**src/rtl/man_frame_rx_if.sv**
```systemverilog
// man_frame_rx_if
//   Bundles the serial-side inputs and the word-side outputs of the
//   Manchester frame receiver.
//   Signals:
//     I_enable      receiver enable (low aborts a frame in progress)
//     I_CCDL_IN     asynchronous Manchester serial line
//     O_data        received word, bit 0 = first data bit on the line
//     O_valid       1-cycle strobe qualifying O_data and the error flags
//     O_parity_err  parity mismatch (qualified by O_valid)
//     O_code_err    Manchester violation (qualified by O_valid)
//     O_busy        receiver is inside a frame
//   Modports: master = line driver / word consumer, slave = receiver.
interface man_frame_rx_if #(
  parameter int P_DATA_W = 16
);
  logic                I_enable;
  logic                I_CCDL_IN;
  logic [P_DATA_W-1:0] O_data;
  logic                O_valid;
  logic                O_parity_err;
  logic                O_code_err;
  logic                O_busy;

  modport master (
    output I_enable, I_CCDL_IN,
    input  O_data, O_valid, O_parity_err, O_code_err, O_busy
  );

  modport slave (
    input  I_enable, I_CCDL_IN,
    output O_data, O_valid, O_parity_err, O_code_err, O_busy
  );
endinterface

```
**src/rtl/man_frame_rx.sv**
```systemverilog
// man_frame_rx
//   Oversampling Manchester frame receiver. Synchronises the serial line,
//   waits for a header rising edge, rejects short header glitches, then
//   majority-votes both halves of every bit, flags Manchester violations and
//   (optionally) parity errors, and presents one word per frame.
//   Ports:
//     I_sys_clk  system clock
//     I_rst_n    asynchronous active-low reset
//     bus        man_frame_rx_if.slave (enable, serial in, word/flags out)
module man_frame_rx #(
  parameter int P_OVS       = 6,
  parameter int P_DATA_W    = 16,
  parameter int P_PARITY_EN = 1,
  parameter int P_ODD_PAR   = 1,
  parameter int P_POLARITY  = 0,
  parameter int P_HDR_LEN   = 7,
  parameter int P_HDR_MIN   = 4
) (
  input  logic           I_sys_clk,
  input  logic           I_rst_n,
  man_frame_rx_if.slave  bus
);

  localparam int H      = P_OVS / 2;
  localparam int W_TOT  = P_DATA_W + P_PARITY_EN;
  localparam int HC_W   = $clog2(P_HDR_LEN + 1);
  localparam int PH_W   = $clog2(P_OVS);
  localparam int BC_W   = $clog2(P_DATA_W + 2);
  localparam int SUM_W  = $clog2(H + 1);
  localparam logic POL_B = 1'(P_POLARITY);
  localparam logic ODD_B = 1'(P_ODD_PAR);

  typedef enum logic [1:0] {
    ST_IDLE = 2'd0,
    ST_HDR  = 2'd1,
    ST_DATA = 2'd2,
    ST_DONE = 2'd3
  } state_t;

  // Shift one decided bit in at the top so the first bit ends up in bit 0.
  // The extended temporary keeps this valid for a 1-bit frame as well.
  function automatic logic [W_TOT-1:0] shift_in(input logic [W_TOT-1:0] word, input logic b);
    logic [W_TOT:0] ext;
    ext = {b, word};
    return ext[W_TOT:1];
  endfunction

  // Parity over data and parity bit must equal the configured sense.
  function automatic logic parity_mismatch(input logic [W_TOT-1:0] word);
    return (^word) != ODD_B;
  endfunction

  state_t              state_r, next_state_s;
  logic                sync1_r, sync2_r, prev_r;
  logic                rise_s, en_s;
  logic [HC_W-1:0]     hdr_cnt_r;
  logic [PH_W-1:0]     phase_r;
  logic [BC_W-1:0]     bit_cnt_r;
  logic [SUM_W-1:0]    sum_a_r, sum_b_r, sum_b_full_s;
  logic                lvl_a_s, lvl_b_s, bit_s, last_sample_s;
  logic                code_err_r;
  logic [W_TOT-1:0]    shreg_r;
  logic                start_data_s, sample_s, emit_s;
  logic [P_DATA_W-1:0] data_r;
  logic                valid_r, parity_err_r, code_err_out_r;

  assign en_s          = bus.I_enable;
  assign rise_s        = sync2_r & ~prev_r;
  assign last_sample_s = (phase_r == PH_W'(P_OVS - 1));
  // Second-half vote includes the sample being taken in the last phase.
  assign sum_b_full_s  = sum_b_r + {{(SUM_W-1){1'b0}}, sync2_r};
  assign lvl_a_s       = ({sum_a_r, 1'b0} > (SUM_W+1)'(H));
  assign lvl_b_s       = ({sum_b_full_s, 1'b0} > (SUM_W+1)'(H));
  assign bit_s         = lvl_a_s ^ POL_B;

  // Two-flop synchroniser plus history flop for edge detection.
  always_ff @(posedge I_sys_clk or negedge I_rst_n) begin
    if (!I_rst_n) begin
      sync1_r <= 1'b0;
      sync2_r <= 1'b0;
      prev_r  <= 1'b0;
    end else begin
      sync1_r <= bus.I_CCDL_IN;
      sync2_r <= sync1_r;
      prev_r  <= sync2_r;
    end
  end

  // FSM state register.
  always_ff @(posedge I_sys_clk or negedge I_rst_n) begin
    if (!I_rst_n) begin
      state_r <= ST_IDLE;
    end else begin
      state_r <= next_state_s;
    end
  end

  // FSM next-state logic; a dropped enable beats every other transition.
  always_comb begin
    next_state_s = state_r;
    case (state_r)
      ST_IDLE: begin
        if (rise_s && en_s) next_state_s = ST_HDR;
        else                next_state_s = ST_IDLE;
      end
      ST_HDR: begin
        if (!en_s)                                               next_state_s = ST_IDLE;
        else if (!sync2_r && (hdr_cnt_r < HC_W'(P_HDR_MIN)))     next_state_s = ST_IDLE;
        else if (hdr_cnt_r == HC_W'(P_HDR_LEN - 1))              next_state_s = ST_DATA;
        else                                                     next_state_s = ST_HDR;
      end
      ST_DATA: begin
        if (!en_s)                                                  next_state_s = ST_IDLE;
        else if (last_sample_s && (bit_cnt_r == BC_W'(W_TOT - 1)))  next_state_s = ST_DONE;
        else                                                        next_state_s = ST_DATA;
      end
      ST_DONE:  next_state_s = ST_IDLE;
      default:  next_state_s = ST_IDLE;
    endcase
  end

  // FSM output decode: datapath strobes.
  always_comb begin
    start_data_s = 1'b0;
    sample_s     = 1'b0;
    emit_s       = 1'b0;
    case (state_r)
      ST_HDR:  start_data_s = (next_state_s == ST_DATA);
      ST_DATA: sample_s     = en_s;
      ST_DONE: emit_s       = en_s;
      default: begin
        start_data_s = 1'b0;
        sample_s     = 1'b0;
        emit_s       = 1'b0;
      end
    endcase
  end

  // Header length counter; only runs while in HDR.
  always_ff @(posedge I_sys_clk or negedge I_rst_n) begin
    if (!I_rst_n) begin
      hdr_cnt_r <= {HC_W{1'b0}};
    end else if (state_r == ST_HDR) begin
      hdr_cnt_r <= hdr_cnt_r + HC_W'(1);
    end else begin
      hdr_cnt_r <= {HC_W{1'b0}};
    end
  end

  // Bit sampler: phase counter, half-bit vote sums, shift register, code error.
  always_ff @(posedge I_sys_clk or negedge I_rst_n) begin
    if (!I_rst_n) begin
      phase_r    <= {PH_W{1'b0}};
      bit_cnt_r  <= {BC_W{1'b0}};
      sum_a_r    <= {SUM_W{1'b0}};
      sum_b_r    <= {SUM_W{1'b0}};
      code_err_r <= 1'b0;
      shreg_r    <= {W_TOT{1'b0}};
    end else if (start_data_s) begin
      phase_r    <= {PH_W{1'b0}};
      bit_cnt_r  <= {BC_W{1'b0}};
      sum_a_r    <= {SUM_W{1'b0}};
      sum_b_r    <= {SUM_W{1'b0}};
      code_err_r <= 1'b0;
    end else if (sample_s) begin
      if (last_sample_s) begin
        phase_r   <= {PH_W{1'b0}};
        sum_a_r   <= {SUM_W{1'b0}};
        sum_b_r   <= {SUM_W{1'b0}};
        bit_cnt_r <= bit_cnt_r + BC_W'(1);
        shreg_r   <= shift_in(shreg_r, bit_s);
        // Equal half levels cannot be a valid Manchester symbol.
        if (lvl_a_s == lvl_b_s) code_err_r <= 1'b1;
        else                    code_err_r <= code_err_r;
      end else begin
        phase_r <= phase_r + PH_W'(1);
        if (phase_r < PH_W'(H)) sum_a_r <= sum_a_r + {{(SUM_W-1){1'b0}}, sync2_r};
        else                    sum_b_r <= sum_b_r + {{(SUM_W-1){1'b0}}, sync2_r};
      end
    end else begin
      phase_r <= phase_r;
    end
  end

  // Registered word outputs; strobes last one cycle, O_data holds until the next word.
  always_ff @(posedge I_sys_clk or negedge I_rst_n) begin
    if (!I_rst_n) begin
      data_r         <= {P_DATA_W{1'b0}};
      valid_r        <= 1'b0;
      parity_err_r   <= 1'b0;
      code_err_out_r <= 1'b0;
    end else if (emit_s) begin
      data_r         <= shreg_r[P_DATA_W-1:0];
      valid_r        <= 1'b1;
      parity_err_r   <= (P_PARITY_EN != 0) ? parity_mismatch(shreg_r) : 1'b0;
      code_err_out_r <= code_err_r;
    end else begin
      valid_r        <= 1'b0;
      parity_err_r   <= 1'b0;
      code_err_out_r <= 1'b0;
    end
  end

  assign bus.O_data       = data_r;
  assign bus.O_valid      = valid_r;
  assign bus.O_parity_err = parity_err_r;
  assign bus.O_code_err   = code_err_out_r;
  assign bus.O_busy       = (state_r != ST_IDLE);

endmodule
```
**src/flat_wrapper.sv**
```systemverilog
// flat-port wrapper written by rule: the top's interface ports become plain ports
module man_frame_rx_flat 
#(
  parameter int P_OVS       = 6,
  parameter int P_DATA_W    = 16,
  parameter int P_PARITY_EN = 1,
  parameter int P_ODD_PAR   = 1,
  parameter int P_POLARITY  = 0,
  parameter int P_HDR_LEN   = 7,
  parameter int P_HDR_MIN   = 4
)
  (I_sys_clk, I_rst_n, bus_I_enable, bus_I_CCDL_IN, bus_O_data, bus_O_valid, bus_O_parity_err, bus_O_code_err, bus_O_busy);
  man_frame_rx_if #(.P_DATA_W(P_DATA_W)) bus_i ();
  input  logic I_sys_clk;
  input  logic I_rst_n;
  input wire logic [$bits(bus_i.I_enable)-1:0] bus_I_enable;
  input wire logic [$bits(bus_i.I_CCDL_IN)-1:0] bus_I_CCDL_IN;
  output wire logic [$bits(bus_i.O_data)-1:0] bus_O_data;
  output wire logic [$bits(bus_i.O_valid)-1:0] bus_O_valid;
  output wire logic [$bits(bus_i.O_parity_err)-1:0] bus_O_parity_err;
  output wire logic [$bits(bus_i.O_code_err)-1:0] bus_O_code_err;
  output wire logic [$bits(bus_i.O_busy)-1:0] bus_O_busy;
  assign bus_i.I_enable = bus_I_enable;
  assign bus_i.I_CCDL_IN = bus_I_CCDL_IN;
  assign bus_O_data = bus_i.O_data;
  assign bus_O_valid = bus_i.O_valid;
  assign bus_O_parity_err = bus_i.O_parity_err;
  assign bus_O_code_err = bus_i.O_code_err;
  assign bus_O_busy = bus_i.O_busy;
  man_frame_rx #(.P_OVS(P_OVS), .P_DATA_W(P_DATA_W), .P_PARITY_EN(P_PARITY_EN), .P_ODD_PAR(P_ODD_PAR), .P_POLARITY(P_POLARITY), .P_HDR_LEN(P_HDR_LEN), .P_HDR_MIN(P_HDR_MIN)) u_core (.I_sys_clk(I_sys_clk), .I_rst_n(I_rst_n), .bus(bus_i));
endmodule
```
**config.mk**
```make
export PLATFORM = ihp-sg13g2
export DESIGN_NAME = man_frame_rx_flat
export DESIGN_NICKNAME = d
export VERILOG_FILES = /design/src/rtl/man_frame_rx_if.sv /design/src/rtl/man_frame_rx.sv /design/src/flat_wrapper.sv
export SDC_FILE = /design/constraint.sdc
export NUM_CORES = 1
export LEC_CHECK = 0
export CORE_MARGIN = 18
export CORE_UTILIZATION = 35
export DETAILED_ROUTE_END_ITERATION = 8
export DONT_BUFFER_PORTS = 1
export PLACE_DENSITY_LB_ADDON = 0.12
export SLEW_MARGIN = 20
export SYNTH_ARGS = -nofsm -noshare
export SYNTH_HDL_FRONTEND = slang
export SYNTH_SLANG_ARGS = --single-unit
```
**constraint.sdc**
```tcl
create_clock -name I_sys_clk -period 1.2 [get_ports I_sys_clk]
set_input_delay 0.06 -clock I_sys_clk [delete_from_list [all_inputs] [get_ports I_sys_clk]]
set_output_delay 0.06 -clock I_sys_clk [all_outputs]
set_load 0.02 [all_outputs]
```
==> results of run 1 <==
state kept, by name, summed over array words and instances (netlist names):
| name | count |
|---|---|
| u_core.shreg_r | 17 |
| u_core.bus.O_data | 16 |
| u_core.bit_cnt_r | 5 |
| u_core.hdr_cnt_r | 3 |
| u_core.phase_r | 3 |
| u_core.state_r | 2 |
| u_core.sum_a_r | 2 |
| u_core.sum_b_r | 2 |
| u_core.bus.O_code_err | 1 |
| u_core.bus.O_parity_err | 1 |
| u_core.bus.O_valid | 1 |
| u_core.code_err_r | 1 |
| u_core.prev_r | 1 |
| u_core.sync1_r | 1 |
| u_core.sync2_r | 1 |
layout make-up:
type | count | area [um^2]
Clock inverter | 7 | 38.1
Fill cell | 720 | 7290
Multi-Input combinational cell | 123 | 1590
Inverter | 7 | 38.1
Timing Repair Buffer | 19 | 227
Clock buffer | 17 | 392
Sequential cell | 57 | 2790
where the power goes:
| group | switching [mW] | internal [mW] |
|---|---|---|
| registers | 0.00286 | 2.57 |
| clock network | 0.555 | 1.02 |
| logic | 0.0300 | 0.0155 |
cells by family (layout without fill, tap and decap cells):
group,Yosys count,in the layout
flip-flops,57,57
AO/OA/AOI/OAI,13,13
XOR/XNOR,26,26
buffers and inverters,15,50
AND/OR/NAND/NOR,48,48
multiplexers,36,36
how the worst max path moves through the flow:
stage	endpoint	slack (ps)	depth (start not counted)
3_5_place_dp	u_core.sum_a_r[1]$_DFFE_PN0P_	50	6
5_1_grt	u_core.phase_r[2]$_DFFE_PN0P_	10	6
2_1_floorplan	u_core.shreg_r[3]$_DFFE_PN0P_	30	5
4_1_cts	u_core.sum_a_r[1]$_DFFE_PN0P_	30	6
3_3_place_gp	u_core.bit_cnt_r[3]$_DFFE_PN0P_	60	6
6_report	u_core.sum_a_r[1]$_DFFE_PN0P_	110	6
Yosys cell counts, drive strengths merged:
master  instances  area share (%)
dfrbpq         57              62
mux2           36              15
xnor2          16             5.2
nor2           14             2.3
xor2           10             3.2
buf             8             1.4
inv             7            0.85
nand2           6            0.97
o21ai           6             1.2
a21oi           5             1.0
nor3            5             1.0
and2            4            0.81
nand3           4            0.81
nand4           3            0.73
nor2b           3            0.61
nand2b          2            0.40
nand3b          2            0.57
nor4            2            0.73
a21o            1            0.28
a22oi           1            0.24
and3            1            0.28
and4            1            0.32
or2             1            0.20
per-stage QoR:
step | setup slack, ps | instances | util [%]
after global placement | 62.7 | 202 | 36.8
final | 112 | 230 | 41.1
after detailed placement | 47.5 | 202 | 36.8
after floorplan | 28.6 | 195 | -
after CTS | 28.3 | 228 | 40.5
after global routing | 11.8 | 230 | 41.1
worst max-delay path, stage by stage, from the launching register on:
cell and delay (ps):
dfrbpq_1 180, buf_1 120, nand2b_1 110, nor2_1 80, and4_2 260, buf_2 150
nor3_1 60
timing repair:
item	in CTS	in global routing
gates resized for setup	0	2
hold buffers	2	2
setup endpoints to repair	0	8
endpoints found under the hold margin	60	57
metal layers:
metal | wire, um | GRT usage [%] | part of all wire (%) | up-vias
Metal5 | 0 | 0 | 0 | -
Metal4 | 90 | 0 | 1.4 | 0
Metal2 | 3610 | 11.7 | 56 | 648
Metal3 | 2740 | 6.48 | 43 | 14
Metal1 | - | - | - | 780
cell usage in the layout, fill, tap and decap left out, types with 5 or more instances in the layout:
| master | n |
|---|---|
| buf_8 | 17 |
| nor2_1 | 14 |
| o21ai_1 | 6 |
| xnor2_1 | 16 |
| mux2_1 | 36 |
| buf_1 | 10 |
| dfrbpq_1 | 57 |
| nor3_1 | 5 |
| a21oi_1 | 5 |
| inv_1 | 14 |
| xor2_1 | 10 |
| nand2_1 | 6 |
==> results.py, run 1 <==
metrics = {
    "status": {
        "status": "complete, but fails checks",
        "failed_checks": "max-fanout violations",
    },
    "clock_network": {
        "numCtsBuffers": 17,
        "htree_levels": 4,
        "post_cts.repair.setup_buffers": 0,
        "cts_sinks": 57,
        "clkTransAtPathRegs_ps": 30,
        "cts_tree": "built",
        "clock_latency_ps": 330,
        "clock_path_buffers": 2,
        "cts-root-buf": "buf_4",
    },
    "layout": {
        "layout-drive-gt1-share_pct": 10.9,
        "num-nets-final": 229,
        "final_area_mm2": 0.00508,
        "diodes": 0,
        "syn_to_final_growth_pct": 13.3,
    },
    "worst_setup_path": {
        "startpoint_type": "flop",
        "rrSetupSlack_ps": 110,
        "r2r_cells": 6,
        "reg2reg_from": "u_core.state_r[0]$_DFF_PN0_",
        "startpoint": "u_core.state_r[0]$_DFF_PN0_",
        "path_class": "reg -> reg",
        "cp.required_ps": 1410,
        "r2r_end": "u_core.sum_a_r[1]$_DFFE_PN0P_",
        "cp.arrival_ps": 1300,
        "end_kind": "flop",
        "critical_path.max_fanout": 8,
    },
    "synthesis": {
        "synth_comb_area_leader": "multiplexers",
        "synthMuxAreaShare_pct": 14.6,
        "ys_ff_latch": 57,
        "synth_warnings": 1,
        "syn_nets": 199,
        "synth_xor_area_share_pct": 8.42,
        "netlist_area_mm2": 0.00448,
        "synthCells": 195,
        "synth_compound_area_share_pct": 2.75,
        "synth.distinct_cells": 25,
        "yosysSeqAreaShare_pct": 62.3,
        "synth-simple-area-share_pct": 9.71,
        "avgSynthCellArea_um2": 23.0,
    },
    "detailed_routing": {
        "wirelength_mm": 6.45,
        "vias": 1442,
        "drtAntennaViolNets": 0,
        "drcViolationCount": 0,
        "first_pass_iters": 4,
        "wl_per_cell_um": 28.0,
        "vias_per_cell": 6.27,
        "drtIter0Drc": 52,
    },
    "placed_design": {
        "post_dp_cell_area_mm2": 0.00455,
        "gpl.final_weighted_congestion": 0.447,
        "numPortBuffers": 0,
        "dp_hpwl_mm": 4.35,
    },
    "global_routing": {
        "grt_usage_pct": 4.39,
        "grt_max_degree": 58,
        "grt_pass1_vias": 1524,
        "gr-total-overflow": 0,
        "antenna_found_initial": 0,
        "grt_pass1_wl_mm": 10.3,
    },
    "pwr": {
        "irDropWorstVdd_mv": 15.5,
        "total_power_mw": 4.19,
        "p_per_area_mw_per_mm2": 825,
        "leakage_nw": 488,
    },
    "sta": {
        "clock_skew_ps": 3.09,
        "worst_pin_slew_ps": 188,
        "drv_slew": 0,
        "setup_viol": 0,
        "relSlewSlack_pct": 92.5,
        "whs_ps": 18.4,
        "finalCritPeriodShare_pct": 90.7,
        "hold_viol_final": 0,
        "fin_tns_setup_ps": 0,
        "drv_fanout": 2,
        "period_needed_ps": 1090,
        "rsz0062_at_grt": "false",
        "fmax_ghz": 0.919,
    },
    "floorplan": {
        "fp.dieW_um": 149,
        "initial_core_util_pct": 36.3,
        "taps": 0,
        "core-area_mm2": 0.0124,
        "die_height_um": 149,
        "num_rows": 29,
        "ios": 24,
        "dieArea_mm2": 0.0223,
    },
    "worst_hold_path": {
        "worstHoldEndpoint": "u_core.bus.O_valid$_DFF_PN0_",
        "hold_class": "in -> reg",
        "holdCritStartpoint": "bus_I_enable",
        "hold_depth": 3,
    },
    "job": {
        "max_cap_viol_count": 0,
    },
}
No activity file was read; power rests on OpenSTA's default activity.
==> run 2, diff against run 1 <==
--- a/config.mk
+++ b/config.mk
@@ -5,6 +5,9 @@
 export SDC_FILE = /design/constraint.sdc
 export NUM_CORES = 1
 export LEC_CHECK = 0
+export CAP_MARGIN = 25
+export CELL_PAD_IN_SITES_DETAIL_PLACEMENT = 1
+export CELL_PAD_IN_SITES_GLOBAL_PLACEMENT = 2
 export CORE_MARGIN = 18
 export CORE_UTILIZATION = 35
 export DETAILED_ROUTE_END_ITERATION = 8
==> results.py, run 2 (synthesized netlist as in run 1, its figures left out) <==
metrics = {
    "status": {
        "status": "complete, but fails checks",
        "failed_checks": "max-fanout violations",
    },
    "sta": {
        "relSlewSlack_pct": 91.1,
        "period_needed_ps": 1090,
        "finalCritPeriodShare_pct": 90.5,
        "drv_slew": 0,
        "hold_viol_final": 0,
        "fmax_ghz": 0.921,
        "setup_viol": 0,
        "drv_fanout": 2,
        "clock_skew_ps": 4.17,
        "setup_ws_ps": 114,
        "worst_pin_slew_ps": 222,
        "rsz0062_at_grt": "false",
        "fin_tns_setup_ps": 0,
    },
    "clock_network": {
        "clock_path_buffers": 2,
        "clkTransAtPathRegs_ps": 30,
        "cts-root-buf": "buf_4",
        "htree_levels": 4,
        "numCtsBuffers": 17,
        "post_cts.repair.setup_buffers": 0,
        "clock_latency_ps": 320,
        "cts_sinks": 57,
        "cts_tree": "built",
    },
    "floorplan": {
        "core-area_mm2": 0.0124,
        "num_rows": 29,
        "initial_core_util_pct": 36.3,
        "ios": 24,
        "dieArea_mm2": 0.0223,
        "die_height_um": 149,
        "fp.dieW_um": 149,
        "taps": 0,
    },
    "global_routing": {
        "grt_usage_pct": 4.43,
        "grt_max_degree": 58,
        "grt_pass1_vias": 1638,
        "gr-total-overflow": 0,
        "grt_pass1_wl_mm": 10.7,
        "antenna_found_initial": 0,
    },
    "worst_setup_path": {
        "slowest_stage": "dfrbpq_1",
        "cp.arrival_ps": 1290,
        "reg2reg_from": "u_core.phase_r[2]$_DFFE_PN0P_",
        "cp_cell_sequence": "inv_1, nor4_2, buf_2, buf_2, mux2_1",
        "critical_path.max_fanout": 8,
        "cpMostUsedCell": "buf_2",
        "cp_slowest_stage_delay_ps": 220,
        "rrSetupSlack_ps": 110,
        "cp.required_ps": 1400,
        "end_kind": "flop",
        "path_class": "reg -> reg",
        "startpoint_type": "flop",
        "r2r_cells": 5,
        "r2r_end": "u_core.shreg_r[4]$_DFFE_PN0P_",
    },
    "layout": {
        "top_register": "u_core.shreg_r",
        "final_area_mm2": 0.00508,
        "layout_commonest_cell": "dfrbpq_1",
        "diodes": 0,
        "largest_register_ffs": 17,
        "instances_no_fill": 229,
        "syn_to_final_growth_pct": 13.4,
        "final_cell_mix": "57 x dfrbpq_1, 36 x mux2_1, 17 x buf_8, 16 x xnor2_1",
        "num-nets-final": 228,
        "layout-drive-gt1-share_pct": 11.4,
    },
    "placed_design": {
        "place_inst": 200,
        "dp_hpwl_mm": 4.43,
        "gpl.final_weighted_congestion": 0.445,
        "post-place-ws_ps": 59.5,
        "numPortBuffers": 0,
        "post_dp_cell_area_mm2": 0.00454,
    },
    "detailed_routing": {
        "drtIter0Drc": 62,
        "vias": 1463,
        "drcViolationCount": 0,
        "wirelength_mm": 6.49,
        "metal2Wirelength_mm": 3.69,
        "wl_metal3_mm": 2.79,
        "metal4_length_um": 19,
        "drtAntennaViolNets": 0,
        "vias_per_cell": 6.39,
        "first_pass_iters": 4,
        "wl_per_cell_um": 28.4,
    },
    "worst_hold_path": {
        "worstHoldEndpoint": "u_core.bus.O_valid$_DFF_PN0_",
        "hold_depth": 3,
        "holdCritStartpoint": "bus_I_enable",
        "hold_class": "in -> reg",
    },
    "pwr": {
        "irDropWorstVdd_mv": 9.37,
        "leakage_nw": 471,
        "p_per_area_mw_per_mm2": 826,
    },
    "job": {
        "max_cap_viol_count": 0,
    },
}
## run 2: metal layers
layer,global-route usage (%),vias to the layer above,part of all wire (%)
Metal1,-,774,-
Metal2,11.0,685,57
Metal3,7.15,4,43
Metal4,0,0,0.29
Metal5,0,-,0
## run 2: layout make-up
type,instances,area [um^2]
fillers,780,7280
flip-flops and latches,57,2790
multi-input cells,123,1590
clock buffers,17,392
repair buffers,18,230
clock inverters,7,38.1
inverters,7,38.1
## run 2: timing repair
item / in CTS / in global routing
endpoints found under the hold margin: 59 / 59
resized for setup: 0 / 3
endpoints found under the setup margin: 0 / 15
hold buffers: 2 / 3
## run 2: how the worst max path moves through the flow
stage | slack (ps) | endpoint | start | depth (start not counted)
floorplan | 30 | u_core.shreg_r[3]$_DFFE_PN0P_ | u_core.state_r[0]$_DFF_PN0_ | 5
global placement | 90 | u_core.bit_cnt_r[4]$_DFFE_PN0P_ | u_core.phase_r[2]$_DFFE_PN0P_ | 6
detailed placement | 60 | u_core.bit_cnt_r[4]$_DFFE_PN0P_ | u_core.phase_r[2]$_DFFE_PN0P_ | 6
CTS | 60 | u_core.bit_cnt_r[4]$_DFFE_PN0P_ | u_core.phase_r[2]$_DFFE_PN0P_ | 6
global route | 3 | u_core.phase_r[0]$_DFFE_PN0P_ | u_core.state_r[0]$_DFF_PN0_ | 6
finish | 110 | u_core.shreg_r[4]$_DFFE_PN0P_ | u_core.phase_r[2]$_DFFE_PN0P_ | 5
## run 2: critical path, delay by kind of cell (launching register included)
family / cells / cell delay [ps]
flip-flops: 1 / 220
AND/OR/NAND/NOR: 1 / 160
multiplexers: 1 / 190
buffers and inverters: 3 / 400
## run 2: power by group
part           total [mW]  switching (mW)  internal (mW)
Combinational      0.0472          0.0298         0.0173
Sequential           2.57         0.00277           2.57
Clock                1.58           0.559           1.02
## run 2: per-stage QoR
step / hold slack, ps / utilization, % / power [mW]
after floorplan: 92.2 / - / 2.60
after global placement: 92.4 / 36.7 / 2.60
after detailed placement: 92.4 / 36.7 / 2.60
after CTS: -144 / 40.4 / 4.21
after global routing: 89.4 / 41.1 / 4.34
final: 76.1 / 41.1 / 4.20
==> run 3, diff against run 2 <==
--- a/config.mk
+++ b/config.mk
@@ -9,7 +9,7 @@
 export CELL_PAD_IN_SITES_DETAIL_PLACEMENT = 1
 export CELL_PAD_IN_SITES_GLOBAL_PLACEMENT = 2
 export CORE_MARGIN = 18
-export CORE_UTILIZATION = 35
+export CORE_UTILIZATION = 40
 export DETAILED_ROUTE_END_ITERATION = 8
 export DONT_BUFFER_PORTS = 1
 export PLACE_DENSITY_LB_ADDON = 0.12
==> results.py, run 3 (synthesized netlist as in run 1, its figures left out) <==
metrics = {
    "status": {
        "status": "complete, but fails checks",
        "failed_checks": "max-fanout violations",
    },
    "placed_design": {
        "dp_hpwl_mm": 4.47,
        "gpl.final_weighted_congestion": 0.448,
        "numPortBuffers": 0,
        "post_dp_cell_area_mm2": 0.00453,
    },
    "floorplan": {
        "die_height_um": 142,
        "dieArea_mm2": 0.0201,
        "fp.dieW_um": 142,
        "num_rows": 27,
        "taps": 0,
        "core-area_mm2": 0.0108,
        "initial_core_util_pct": 41.6,
        "ios": 24,
    },
    "sta": {
        "worst_pin_slew_ps": 231,
        "hold_viol_final": 0,
        "clock_skew_ps": 2.08,
        "finalCritPeriodShare_pct": 95.1,
        "setup_viol": 0,
        "relSlewSlack_pct": 90.8,
        "period_needed_ps": 1140,
        "fin_tns_setup_ps": 0,
        "fmax_ghz": 0.877,
        "rsz0062_at_grt": "true",
        "drv_fanout": 2,
        "whs_ps": 17.3,
        "drv_slew": 0,
    },
    "pwr": {
        "p_per_area_mw_per_mm2": 824,
        "leakage_nw": 369,
        "irDropWorstVdd_mv": 4.05,
    },
    "layout": {
        "diodes": 0,
        "syn_to_final_growth_pct": 13.8,
        "num-nets-final": 230,
        "layout_commonest_cell": "dfrbpq_1",
        "top_register": "u_core.shreg_r",
        "largest_register_ffs": 17,
        "final_area_mm2": 0.00510,
        "layout-drive-gt1-share_pct": 11.3,
        "final_cell_mix": "55 x dfrbpq_1, 36 x mux2_1, 18 x buf_8, 16 x xnor2_1",
    },
    "worst_setup_path": {
        "r2r_end": "u_core.bit_cnt_r[3]$_DFFE_PN0P_",
        "cp.arrival_ps": 1350,
        "reg2reg_from": "u_core.state_r[1]$_DFF_PN0_",
        "cp.required_ps": 1410,
        "startpoint": "u_core.state_r[1]$_DFF_PN0_",
        "path_class": "reg -> reg",
        "end_kind": "flop",
        "critical_path.max_fanout": 8,
        "startpoint_type": "flop",
        "rrSetupSlack_ps": 60,
        "r2r_cells": 6,
    },
    "clock_network": {
        "htree_levels": 4,
        "clock_path_buffers": 2,
        "clock_latency_ps": 330,
        "cts_tree": "built",
        "cts-root-buf": "buf_4",
        "numCtsBuffers": 17,
        "clkTransAtPathRegs_ps": 30,
        "cts_sinks": 57,
    },
    "global_routing": {
        "grt_usage_pct": 5.04,
        "grtUsagemetal2_pct": 13.4,
        "grt_max_degree": 58,
        "grt-busiest-layer": "Metal2",
        "grt_pass1_vias": 1616,
        "grt.metal3_usage_pct": 7.45,
        "antenna_found_initial": 0,
        "gr-total-overflow": 0,
        "grt_pass1_wl_mm": 10.9,
        "grtUsagemetal4_pct": 0,
    },
    "job": {
        "max_cap_viol_count": 0,
    },
    "detailed_routing": {
        "drtIter0Drc": 77,
        "drcViolationCount": 0,
        "wirelength_mm": 6.80,
        "first_pass_iters": 4,
        "metal4_length_um": 20,
        "metal2Wirelength_mm": 3.93,
        "vias_per_cell": 6.53,
        "drtAntennaViolNets": 0,
        "wl_per_cell_um": 29.4,
        "vias": 1509,
        "wl_metal3_mm": 2.85,
    },
    "worst_hold_path": {
        "holdCritStartpoint": "bus_I_enable",
        "hold_depth": 3,
        "hold_class": "in -> reg",
        "worstHoldEndpoint": "u_core.bus.O_valid$_DFF_PN0_",
    },
}
-- run 3: changes by cell type in the layout (fill, tap and decap cells not counted) --
cell | previous run | this run
dlygate4sd3_1 | 4 | 3
buf_2 | 5 | 3
and4_1 | 0 | 1
dfrbpq_1 | 57 | 55
and4_2 | 1 | 0
buf_1 | 7 | 11
dfrbpq_2 | 0 | 2
buf_8 | 17 | 18
-- run 3: per-stage QoR --
stage	instances	power (mW)	worst slack [ps]	util, %
floorplan	195	2.60	28.6	-
global placement	197	2.60	96.0	42.0
detailed placement	197	2.60	63.2	42.0
CTS	223	4.19	52.8	46.3
global route	231	4.33	-54.2	47.3
finish	231	4.20	59.3	47.3
-- run 3: worst max-delay path, stage by stage (launching register included) --
cell and delay (ps):
dfrbpq_2 210, nand3b_1 160, nor4_2 200, buf_8 120, nand4_1 150, xor2_1 130
nor2_1 60
-- run 3: repair_timing --
action	4_1_cts	5_1_grt
resized for setup	0	2
setup buffers	0	6
endpoints found under the setup margin	0	20
hold buffers	2	2
hold endpoints to repair	59	57
-- run 3: layout make-up --
class / count / area, um^2
Clock buffer: 17 / 392
Clock inverter: 7 / 38.1
Multi-Input combinational cell: 123 / 1590
Timing Repair Buffer: 20 / 249
Inverter: 7 / 38.1
Fill cell: 658 / 5680
Sequential cell: 57 / 2800
-- run 3: how the worst max path moves through the flow --
stage,endpoint,slack [ps],cells after the start
2_1_floorplan,u_core.shreg_r[3]$_DFFE_PN0P_,30,5
3_3_place_gp,u_core.shreg_r[3]$_DFFE_PN0P_,100,5
3_5_place_dp,u_core.shreg_r[9]$_DFFE_PN0P_,60,5
4_1_cts,u_core.shreg_r[1]$_DFFE_PN0P_,50,5
5_1_grt,u_core.bit_cnt_r[3]$_DFFE_PN0P_,-50,6
6_report,u_core.bit_cnt_r[3]$_DFFE_PN0P_,60,6
-- run 3: metal layers --
layer	vias up	share of wire, %
Metal5	-	0
Metal1	775	-
Metal2	726	58
Metal4	0	0.29
Metal3	8	42
-- run 3: where the power goes --
part / switching (mW) / internal, mW
combinational: 0.0303 / 0.0159
sequential: 0.00317 / 2.57
clock: 0.565 / 1.02
total: 0.599 / 3.60
